`config.mk`:
```
export PLATFORM = ihp-sg13g2
export DESIGN_NAME = cpu_sequencer
export DESIGN_NICKNAME = d
export VERILOG_FILES = /design/src/rtl/cpu_sequencer.sv
export SDC_FILE = /design/constraint.sdc
export NUM_CORES = 1
export LEC_CHECK = 0
export ABC_AREA = 1
export BUFFER_PORTS_ARGS = -buffer_cell sg13g2_buf_4
export CORE_ASPECT_RATIO = 1.25
export CORE_MARGIN = 22
export CORE_UTILIZATION = 41
export DETAILED_ROUTE_END_ITERATION = 10
export GPL_ROUTABILITY_DRIVEN = 0
export GPL_TIMING_DRIVEN = 1
export PLACE_DENSITY = 0.68
export SLEW_MARGIN = 20
export SYNTH_ARGS = -nofsm -noshare
export SYNTH_HDL_FRONTEND = slang
export SYNTH_SLANG_ARGS = --single-unit
```
`constraint.sdc`:
```
create_clock -name clk -period 1.23 [get_ports clk]
set_input_delay 0.3075 -clock clk [delete_from_list [all_inputs] [get_ports clk]]
set_output_delay 0.3075 -clock clk [all_outputs]
set_load 0.01 [all_outputs]
```
`src/rtl/cpu_sequencer.sv`:
```
// Multi-cycle phase sequencer for the 16-bit RISC: owns the instruction register and
// turns the decoder's level controls into per-phase strobes for datapath, PC and memory.
module cpu_sequencer #(
    parameter int IW    = 16,
    parameter int CNT_W = 16
) (
    input  logic             clk,
    input  logic             rst_n,
    input  logic             start,
    input  logic [IW-1:0]    mem_rdata,
    input  logic             mem_ready,
    input  logic             dec_reg_we,
    input  logic             dec_mem_we,
    input  logic             dec_mem_addr_sel,
    input  logic             dec_jump,
    input  logic             dec_branch,
    input  logic             dec_halt,
    input  logic             alu_zero,
    output logic [3:0]       opcode_out,
    output logic [IW-1:0]    ir,
    output logic             mem_addr_sel,
    output logic             mem_req,
    output logic             mem_we,
    output logic             reg_we,
    output logic             pc_we,
    output logic [1:0]       pc_src,
    output logic             halted,
    output logic             illegal_op,
    output logic [2:0]       state,
    output logic [CNT_W-1:0] retired
);

    typedef enum logic [2:0] {
        S_IDLE   = 3'd0,
        S_FETCH  = 3'd1,
        S_DECODE = 3'd2,
        S_EXEC   = 3'd3,
        S_MEM    = 3'd4,
        S_HALT   = 3'd5
    } state_t;

    state_t           state_r;
    state_t           state_nxt_s;
    logic [IW-1:0]    ir_r;
    logic [CNT_W-1:0] retired_r;
    logic             halted_r;
    logic             load_ir_s;
    logic             retire_s;

    // State, instruction register, retired counter and halt flag
    always_ff @(posedge clk or negedge rst_n) begin
        if (!rst_n) begin
            state_r   <= S_IDLE;
            ir_r      <= {IW{1'b0}};
            retired_r <= {CNT_W{1'b0}};
            halted_r  <= 1'b0;
        end else begin
            state_r  <= state_nxt_s;
            halted_r <= (state_nxt_s == S_HALT);
            if (load_ir_s) begin
                ir_r <= mem_rdata;
            end else begin
                ir_r <= ir_r;
            end
            if (retire_s) begin
                retired_r <= retired_r + {{(CNT_W-1){1'b0}}, 1'b1};
            end else begin
                retired_r <= retired_r;
            end
        end
    end

    // Next-state and phase strobes from the registered state and current decode
    always_comb begin
        state_nxt_s  = state_r;
        load_ir_s    = 1'b0;
        retire_s     = 1'b0;
        mem_req      = 1'b0;
        mem_addr_sel = 1'b0;
        mem_we       = 1'b0;
        reg_we       = 1'b0;
        pc_we        = 1'b0;
        pc_src       = 2'b00;
        illegal_op   = 1'b0;
        case (state_r)
            S_IDLE: begin
                if (start) begin
                    state_nxt_s = S_FETCH;
                end else begin
                    state_nxt_s = S_IDLE;
                end
            end
            S_FETCH: begin
                mem_req = 1'b1;
                if (mem_ready) begin
                    load_ir_s   = 1'b1;
                    pc_we       = 1'b1;
                    state_nxt_s = S_DECODE;
                end else begin
                    state_nxt_s = S_FETCH;
                end
            end
            S_DECODE: begin
                state_nxt_s = S_EXEC;
            end
            S_EXEC: begin
                if (dec_halt) begin
                    state_nxt_s = S_HALT;
                    retire_s    = 1'b1;
                end else if (dec_mem_addr_sel) begin
                    state_nxt_s = S_MEM;
                end else begin
                    state_nxt_s = S_FETCH;
                    retire_s    = 1'b1;
                    if (dec_jump) begin
                        pc_we  = 1'b1;
                        pc_src = 2'b01;
                    end else if (dec_branch) begin
                        pc_we  = alu_zero;
                        pc_src = alu_zero ? 2'b10 : 2'b00;
                    end else if (dec_reg_we) begin
                        reg_we = 1'b1;
                    end else if (!dec_mem_we && (ir_r[IW-1 -: 4] != 4'd0)) begin
                        // No decoder control at all on a non-NOP opcode: unsupported
                        illegal_op = 1'b1;
                    end else begin
                        illegal_op = 1'b0;
                    end
                end
            end
            S_MEM: begin
                mem_req      = 1'b1;
                mem_addr_sel = 1'b1;
                mem_we       = dec_mem_we & ~dec_reg_we;
                if (mem_ready) begin
                    reg_we      = dec_reg_we & ~dec_mem_we;
                    state_nxt_s = S_FETCH;
                    retire_s    = 1'b1;
                end else begin
                    state_nxt_s = S_MEM;
                end
            end
            S_HALT: begin
                state_nxt_s = S_HALT;
            end
            default: begin
                state_nxt_s = S_IDLE;
            end
        endcase
    end

    assign ir         = ir_r;
    assign opcode_out = ir_r[IW-1 -: 4];
    assign retired    = retired_r;
    assign halted     = halted_r;
    assign state      = state_r;

endmodule

```
==> flow_summary_export.csv, run 1 <==
group,metric,value,unit
run_status,status,"complete, but fails checks",
run_status,violations,"negative setup slack",
sta,tightestPinTransition,0.254,ns
global_routing,grt_pass1_vias,1524,
route,vias,1436,
yosys,syn_area,2930,um2
worst_setup_path,worstSetupPathType,"reg2out",
die,fp-row-count,24,
cells_and_area,final_nets,293,
sta,period_needed,1.43,ns
yosys,synthCells,151,
sta,setup_viol,10,
sta,slew_headroom,0.899,
worst_setup_path,critPathRequiredTime,0.92,ns
die,core_area,6840,um2
run,max-cap-violations,0,
global_routing,grt_pass1_wl,11.0,mm
yosys,synth_cell_types,23,
sta,rsz0062_at_grt,"true",
pwr,max-vdd-ir-drop,12000,uV
global_routing,track_usage,0.0617,
yosys,ys_dominant_reg_cell,"dfrbpq_1",
cts,cts.sinks,36,
yosys,ys_warn_count,1,
die,dieArea,16600,um2
route,wl_per_cell,27.1,um
sta,setup_tns,-0.861,ns
cts,cts_tree,"built",
cts,cts-htree-levels,3,
sta,drv_fanout,0,
yosys,synth.area.top_cells,"dfrbpq_1, mux2_1, inv_1",
die,ioPinCount,75,
die,die_x,120,um
cells_and_area,syn_to_final_growth,55.4,%
sta,post-route-period-util,1.17,
global_routing,overflow,0,
placement,pre_cts_ws,-0.187,ns
die,initial_core_util,0.429,
cells_and_area,n_antenna_cell,0,
global_routing,grt_max_degree,9,
cells_and_area,multi_input_area,1080,um2
placement,hpwl,5.74,mm
route,drt_first_pass_iters,4,
worst_setup_path,worstPathArrival,1.13,ns
sta,slew_violations,0,
route,remaining_drc_errors,0,
yosys,syn_nets,178,
yosys,yosysMostFrequentCell,"dfrbpq_1",
cells_and_area,final_cell_area,4550,um2
route,wirelength,7.28,mm
die,tap_cells,0,
worst_setup_path,endpoint_kind,"output port",
route,drtAntennaViolNets,0,
cts,clk_latency,0.22,ns
cts,cts_root_buf,"buf_4",
yosys,yosys.area.top_type_share,0.602,
sta,fin_ws,-0.204,ns
sta,max_freq,697,MHz
pwr,p_leak,183,nW
yosys,yosys.area.top_type,"dfrbpq_1",
yosys,synth-seq-cells,36,
cts,clk_path_buf_depth,2,
route,drtIter0Drc,76,
min_path,hp-class,"in2reg",
cts,numCtsBuffers,9,
cells_and_area,seq_area,1770,um2
worst_setup_path,crit_fanout,2,
sta,fin_skew,0.00209,ns
route,via_per_inst,5.36,
cts,cts_hold_buf,0,
pwr,cellPowerDensity,955,nW/um2
cells_and_area,fillers,327,
yosys,yosysSeqAreaShare,0.602,
die,die_h,139,um
sta,hold_viol,0,
yosys,ys_top_cells_by_count,"dfrbpq_1, inv_1, mux2_1",
sta,holdWs,0.279,ns
cells_and_area,drive_gt1_frac,0.478,
yosys,postSynthAreaPerCell,19.4,um2
global_routing,antenna_found_initial,0,
placement,io_buffer_count,74,
worst_setup_path,worstSetupStartpointType,"flip-flop",
cts,path_clk_slew,0.04,ns
placement,place_area,4150,um2
critical path, cell delays in order, from the launching register on:
cell	delay, ns
dfrbpq_2	0.20
inv_4	0.02
nand3_1	0.14
nor2_2	0.11
inv_2	0.05
nor3_2	0.11
inv_2	0.05
nor4_2	0.09
buf_4	0.13
layout by cell type, fill, tap and decap left out, types with 4 or more instances in the layout:
cell,count
nand3_1,6
dfrbpq_1,34
nor3_2,4
inv_1,16
nand2b_1,4
nor2_2,7
buf_4,85
inv_2,6
mux2_1,16
xnor2_1,7
nand2_1,7
buf_1,22
nor2b_1,4
a21oi_1,6
buf_2,9
nor2_1,6
sequential cells by signal, summed over array words and instances (netlist names):
name and flops:
state 3, halted 1, retired 16, ir 16
layer usage:
metal | track usage | wire, um | vias to the layer above
Metal5 | 0 | 0 | -
Metal4 | 0 | 120 | 0
Metal3 | 0.0993 | 3270 | 21
Metal2 | 0.153 | 3890 | 665
Metal1 | - | - | 750
final timing paths:
kind / from / endpoint / slack (ns) / cells past startpoint
worst max-delay path: state[2] / illegal_op / -0.20 / 8
min in group asynchronous: rst_n / retired[4] / 0.30 / 1
worst max register to register: state[2] / retired[3] / -0.03 / 11
worst min-delay path: mem_rdata[5] / ir[5] / 0.28 / 2
worst min register to register: retired[15] / retired[15] / 0.29 / 1
max in group asynchronous: rst_n / retired[15] / 0.63 / 3
metrics by stage:
step,utilization,power [W],instances
6_report,0.666,0.00435,268
5_1_grt,0.666,0.00456,268
4_1_cts,0.645,0.00430,261
3_5_place_dp,0.607,0.00369,243
3_3_place_gp,0.607,0.00366,243
2_1_floorplan,-,0.00284,151
area by class of cell:
| class | count | area share |
|---|---|---|
| multi-input cells | 89 | 0.237 |
| inverters | 20 | 0.0303 |
| clock inverters | 4 | 0.00478 |
| repair buffers | 110 | 0.311 |
| clock buffers | 9 | 0.0287 |
| flip-flops and latches | 36 | 0.388 |
what timing repair did:
item / in CTS / in global routing
setup buffers: 7 / 9
setup endpoints to repair: 8 / 15
cloned: 0 / 0
resized for setup: 17 / 21
pin swaps: 5 / 9
logic make-up (layout without fill, tap and decap cells):
group / Yosys count / in the layout / synth area share
and+or+nand+nor: 51 / 51 / 0.157
AOI/OAI and AO/OA: 12 / 12 / 0.0372
muxes: 16 / 16 / 0.0991
xor gates and xnor gates: 10 / 10 / 0.0495
buffers and inverters: 26 / 143 / 0.0551
DFF: 36 / 36 / 0.602
power breakdown:
group / switching (W) / internal, W / total, W
Combinational: 0.000581 / 0.000905 / 0.00149
Clock: 0.000265 / 0.000277 / 0.000543
Sequential: 0.000200 / 0.00212 / 0.00232
Power figures use the tool's default switching activity.
==> run 2, diff against run 1 <==
--- a/config.mk
+++ b/config.mk
@@ -12,2 +12,3 @@
 export CORE_UTILIZATION = 41
+export CTS_CLUSTER_SIZE = 6
 export DETAILED_ROUTE_END_ITERATION = 10
--- a/constraint.sdc
+++ b/constraint.sdc
@@ -3,2 +3,2 @@
 set_output_delay 0.3075 -clock clk [all_outputs]
-set_load 0.01 [all_outputs]
+set_load 0.1 [all_outputs]
==> run 2 against run 1 <==
  * The flow still finishes with violations (negative setup slack)
  * Critical path depth shrank 2
  * Worst setup slack gained 0.026 ns
  * Flip-flop and latch count is the same
  * Maximum frequency grew 1.9%
  * Critical endpoint is now pc_we
  * Clock power grew 5.2%
  * Critical path type unchanged
==> flow_summary_export.csv, run 2 (synthesized netlist as in run 1, its figures left out) <==
group,metric,value,unit
run_status,status,"complete, but fails checks",
run_status,violations,"negative setup slack",
sta,post-route-period-util,1.14,
die,die_h,139,um
cts,clk_path_buf_depth,2,
worst_setup_path,crit_top_cell,"nand3_1",
pwr,cellPowerDensity,1310,nW/um2
cells_and_area,drive_gt1_frac,0.454,
sta,holdWs,0.275,ns
worst_setup_path,cp_top_family,"simple AND/OR/NAND/NOR gates",
pwr,p_switching,0.00265,W
route,wirelength,7.12,mm
pwr,switching_share,0.437,
pwr,power_frac_comb,0.522,
cts,cts_root_buf,"buf_4",
global_routing,overflow,0,
sta,hold_viol,0,
route,drtIter0Drc,88,
pwr,p_leak,183,nW
cells_and_area,syn_to_final_growth,57.9,%
worst_setup_path,critPathRequiredTime,0.92,ns
cells_and_area,n_antenna_cell,0,
placement,place_area,4240,um2
cts,clk_latency,0.22,ns
min_path,hp-class,"in2reg",
worst_setup_path,crit_buf_inv,2,
die,ioPinCount,75,
placement,io_buffer_count,74,
route,wl_per_cell,26.3,um
cts,cts.sinks,36,
sta,slew_violations,0,
sta,tightestPinTransition,0.226,ns
route,drtAntennaViolNets,0,
sta,setup_viol,8,
die,core_area,6840,um2
die,tap_cells,0,
worst_setup_path,crit_fanout,2,
pwr,max-vdd-ir-drop,5540,uV
global_routing,grt_pass1_wl,10.6,mm
cells_and_area,layout_common_cells,"buf_4, buf_1, dfrbpq_1, inv_1, mux2_1",
die,initial_core_util,0.429,
global_routing,track_usage,0.0606,
cts,cts-htree-levels,3,
route,via_per_inst,5.07,
worst_setup_path,worstPathArrival,1.10,ns
cts,numCtsBuffers,9,
cells_and_area,final_nets,293,
worst_setup_path,endpoint_kind,"output port",
sta,drv_fanout,0,
cells_and_area,fillers,319,
sta,setup_tns,-1.01,ns
die,die_x,120,um
cts,path_clk_slew,0.04,ns
worst_setup_path,worstSetupStartpointType,"flip-flop",
pwr,power_frac_clock,0.094,
sta,max_freq,710,MHz
worst_setup_path,crit_slowest_cell,"dfrbpq_2",
route,drt_first_pass_iters,4,
global_routing,antenna_found_initial,0,
sta,period_needed,1.41,ns
worst_setup_path,worstSetupPathType,"reg2out",
pwr,p_total,0.00606,W
global_routing,grt_max_degree,9,
sta,rsz0062_at_grt,"true",
worst_setup_path,cpPeakStageDelay,0.20,ns
cells_and_area,final_cell_area,4630,um2
placement,hpwl,5.90,mm
pwr,p_int,0.00341,W
global_routing,grt_pass1_vias,1488,
run,max-cap-violations,0,
sta,slew_headroom,0.910,
sta,fin_ws,-0.178,ns
sta,fin_skew,0.00488,ns
die,fp-row-count,24,
cts,cts_tree,"built",
cells_and_area,layout_commonest_cell,"buf_4",
route,vias,1374,
route,remaining_drc_errors,0,
worst_setup_path,crit_chain,"nand3_1 > nor2_2 > buf_1 > nand3_1 > nand3b_1 > buf_8",
pwr,power.share.sequential,0.384,
die,dieArea,16600,um2
-- run 2: cell count changes in the layout (fill, tap and decap cells not counted), sizes merged --
| cell | before | now |
|---|---|---|
| buf | 119 | 122 |
-- run 2: what timing repair did --
action                                  4_1_cts  5_1_grt
pin swaps                                     3        9
setup buffers                                 2        5
resized for setup                            10       16
endpoints found under the setup margin        8       21
hold buffers                                  0        0
-- run 2: area by class of cell --
type	instances	area, um2	area share
timing repair buffer	110	1490	0.322
multi-input combinational	89	1060	0.230
sequential	36	1780	0.384
inverter	20	122	0.0263
clock buffer	12	152	0.0329
clock inverter	4	21.8	0.00471
-- run 2: final timing paths --
check,startpoint,to,slack (ns),cells after the start
setup / recovery,state[1],pc_we,-0.18,6
hold / removal,mem_rdata[1],ir[1],0.28,2
setup reg to reg,state[2],retired[11],0.01,9
hold reg to reg,retired[15],retired[15],0.29,1
max in group asynchronous,rst_n,ir[8],0.58,3
min in group asynchronous,rst_n,retired[13],0.29,1
-- run 2: metrics by stage --
stage,instances,worst slack [ns],util
3_3_place_gp,249,-0.159,0.620
6_report,271,-0.178,0.677
5_1_grt,271,-0.295,0.677
3_5_place_dp,249,-0.172,0.620
2_1_floorplan,151,-0.588,-
4_1_cts,267,-0.183,0.659
-- run 2: power by group through the flow --
| stage | combinational, W | clock [W] | sequential, W |
|---|---|---|---|
| detailed placement | 0.00303 | 0 | 0.00235 |
| floorplan | 0.000844 | 0 | 0.00365 |
| global route | 0.00328 | 0.000640 | 0.00236 |
| finish | 0.00316 | 0.000571 | 0.00233 |
| global placement | 0.00301 | 0 | 0.00233 |
| CTS | 0.00311 | 0.000595 | 0.00233 |
-- run 2: worst register-to-register path, stage by stage, from the launching register on --
cell      delay [ns]
dfrbpq_2        0.20
buf_1           0.09
buf_8           0.08
nand2_2         0.06
nor2_2          0.09
nor2_2          0.07
nor3_2          0.20
nand2_2         0.11
buf_2           0.10
xnor2_1         0.10
-- run 2: metal layers --
| layer | GRT usage | wire, um | part of all wire |
|---|---|---|---|
| Metal2 | 0.153 | 3870 | 0.54 |
| Metal5 | 0 | 0 | 0 |
| Metal4 | 0 | 36 | 0.0051 |
| Metal3 | 0.0960 | 3220 | 0.45 |
==> run 3, diff against run 2 <==
clock period = 1.6 ns   (was 1.23 ns; I/O delays follow)
==> run 3 against run 2 <==
  * The flow now finishes without violations
  * Combinational power down 27%
  * Largest power group unchanged
  * Via count is 2.5% lower
  * Utilization is 4.0 points lower
  * Register-to-register slack improved by 0.30 ns
  * Total power down 25%
  * Sequential share of layout area up 2.2 points
  * Largest cell class unchanged
  * Sequential power is 24% lower
  * Critical path depth is 3 higher
  * Die area is the same
  * Clock power decreased by 23%
  * Global-route usage shrank 0.27 points
  * Critical path type is now in2out
==> flow_summary_export.csv, run 3 (synthesized netlist as in run 1, its figures left out) <==
group,metric,value,unit
route,metal4WireLength,95,um
global_routing,overflow,0,
sta,drv_fanout,0,
cts,numCtsBuffers,9,
route,via_per_inst,5.25,
sta,fin_skew,0.00444,ns
cells_and_area,layout_common_cells,"buf_4, dfrbpq_1, buf_1, inv_1, mux2_1",
route,drtIter0Drc,75,
cells_and_area,syn_to_final_growth,48.5,%
sta,period_needed,1.57,ns
pwr,p_leak,190,nW
route,drt_first_pass_iters,4,
global_routing,antenna_found_initial,0,
cells_and_area,final_nets,277,
sta,max_freq,637,MHz
global_routing,grt_pass1_wl,10.2,mm
route,remaining_drc_errors,0,
worst_setup_path,worstSetupPathType,"in2out",
worst_setup_path,endpoint_kind,"output port",
die,core_area,6840,um2
route,vias,1340,
worst_setup_path,critPathRequiredTime,1.20,ns
pwr,max-vdd-ir-drop,9300,uV
placement,io_buffer_count,74,
min_path,hp-class,"reg2reg",
sta,slew_violations,0,
sta,tightestPinTransition,0.252,ns
cts,cts_root_buf,"buf_4",
die,tap_cells,0,
cts,clk_latency,0.22,ns
die,ioPinCount,75,
die,fp-row-count,24,
die,die_x,120,um
route,wl_per_cell,26.6,um
cts,cts_hold_buf,0,
global_routing,grt_max_degree,9,
die,dieArea,16600,um2
placement,dp.cells,230,
route,metal3RoutedLength,2.88,mm
cts,clk_path_buf_depth,2,
run,max-cap-violations,0,
placement,hpwl,5.55,mm
worst_setup_path,worstPathArrival,1.17,ns
run_status,status,"completed",
cells_and_area,drive_gt1_frac,0.420,
route,drtAntennaViolNets,0,
die,initial_core_util,0.429,
cells_and_area,layout_commonest_cell,"buf_4",
global_routing,track_usage,0.0580,
worst_setup_path,worstSetupStartpointType,"input port",
cells_and_area,n_antenna_cell,0,
sta,slew_headroom,0.900,
cts,cts_tree,"built",
sta,setup_viol,0,
cells_and_area,instances_no_fill,255,
route,wirelength,6.78,mm
cts,cts-htree-levels,3,
cells_and_area,final_util,0.636,
die,die_h,139,um
worst_setup_path,crit_fanout,2,
sta,hold_viol,0,
sta,rsz0062_at_grt,"true",
global_routing,grt_pass1_vias,1451,
cts,cts.sinks,36,
route,wl_metal2,3.81,mm
sta,post-route-period-util,0.981,
pwr,cellPowerDensity,1040,nW/um2
cts,path_clk_slew,0.04,ns
## run 3: cell count changes in the layout (fill, tap and decap cells not counted), moves of 5 or more
cell      before  now
buf_1         30   23
buf_2          6    0
buf_4         75   82
buf_8         10    1
dfrbpq_1      28   33
dfrbpq_2       8    3
## run 3: power by group
group / internal, W / total, W / switching, W
logic: 0.000653 / 0.00230 / 0.00164
clock network: 0.000234 / 0.000440 / 0.000205
registers: 0.00163 / 0.00178 / 0.000153
## run 3: layer usage
metal | track usage | share of wire | vias to the layer above
Metal5 | 0 | 0 | -
Metal4 | 0 | 0.014 | 0
Metal3 | 0.0895 | 0.42 | 18
Metal2 | 0.149 | 0.56 | 603
Metal1 | - | - | 719
## run 3: worst max-delay path, cell delays in order
cell	delay, ns
buf_4	0.06
nor2_2	0.07
inv_1	0.05
nor2_2	0.08
inv_2	0.04
nor3_2	0.11
inv_2	0.05
nor4_2	0.16
buf_8	0.15
## run 3: stage by stage
step / hold slack [ns] / total power (W) / area [um2] / setup WS (ns) / setup TNS [ns]
final: 0.287 / 0.00452 / 4350 / 0.0299 / 0
after global routing: 0.313 / 0.00469 / 4350 / -0.0332 / -0.0332
after CTS: 0.293 / 0.00452 / 4270 / 0.0348 / 0
after detailed placement: 0.278 / 0.00407 / 4080 / -0.0225 / -0.0225
after global placement: 0.275 / 0.00405 / 4080 / 0.0166 / 0
after floorplan: 0.491 / 0.00344 / 2980 / -0.310 / -0.886
## run 3: final cells by class
cell class | count | area [um2]
multi-input cells | 89 | 1060
fillers | 345 | 2490
repair buffers | 94 | 1230
clock buffers | 12 | 152
flip-flops and latches | 36 | 1770
clock inverters | 4 | 21.8
inverters | 20 | 120
## run 3: timing repair
| item | 4_1_cts | 5_1_grt |
|---|---|---|
| setup buffers | 1 | 8 |
| cloned | 0 | 0 |
| pin swaps | 1 | 4 |
| endpoints found under the setup margin | 1 | 3 |
| resized for setup | 1 | 5 |
| hold endpoints to repair | 0 | 0 |
## run 3: path summary, 6_finish.rpt
path	from	end	slack, ns	cells after the start
setup / recovery	dec_halt	illegal_op	0.03	9
hold / removal	retired[15]	retired[15]	0.29	1
setup reg to reg	state[0]	retired[12]	0.31	10
hold reg to reg	retired[15]	retired[15]	0.29	1
max in group asynchronous	rst_n	retired[5]	0.82	3
min in group asynchronous	rst_n	ir[2]	0.38	1
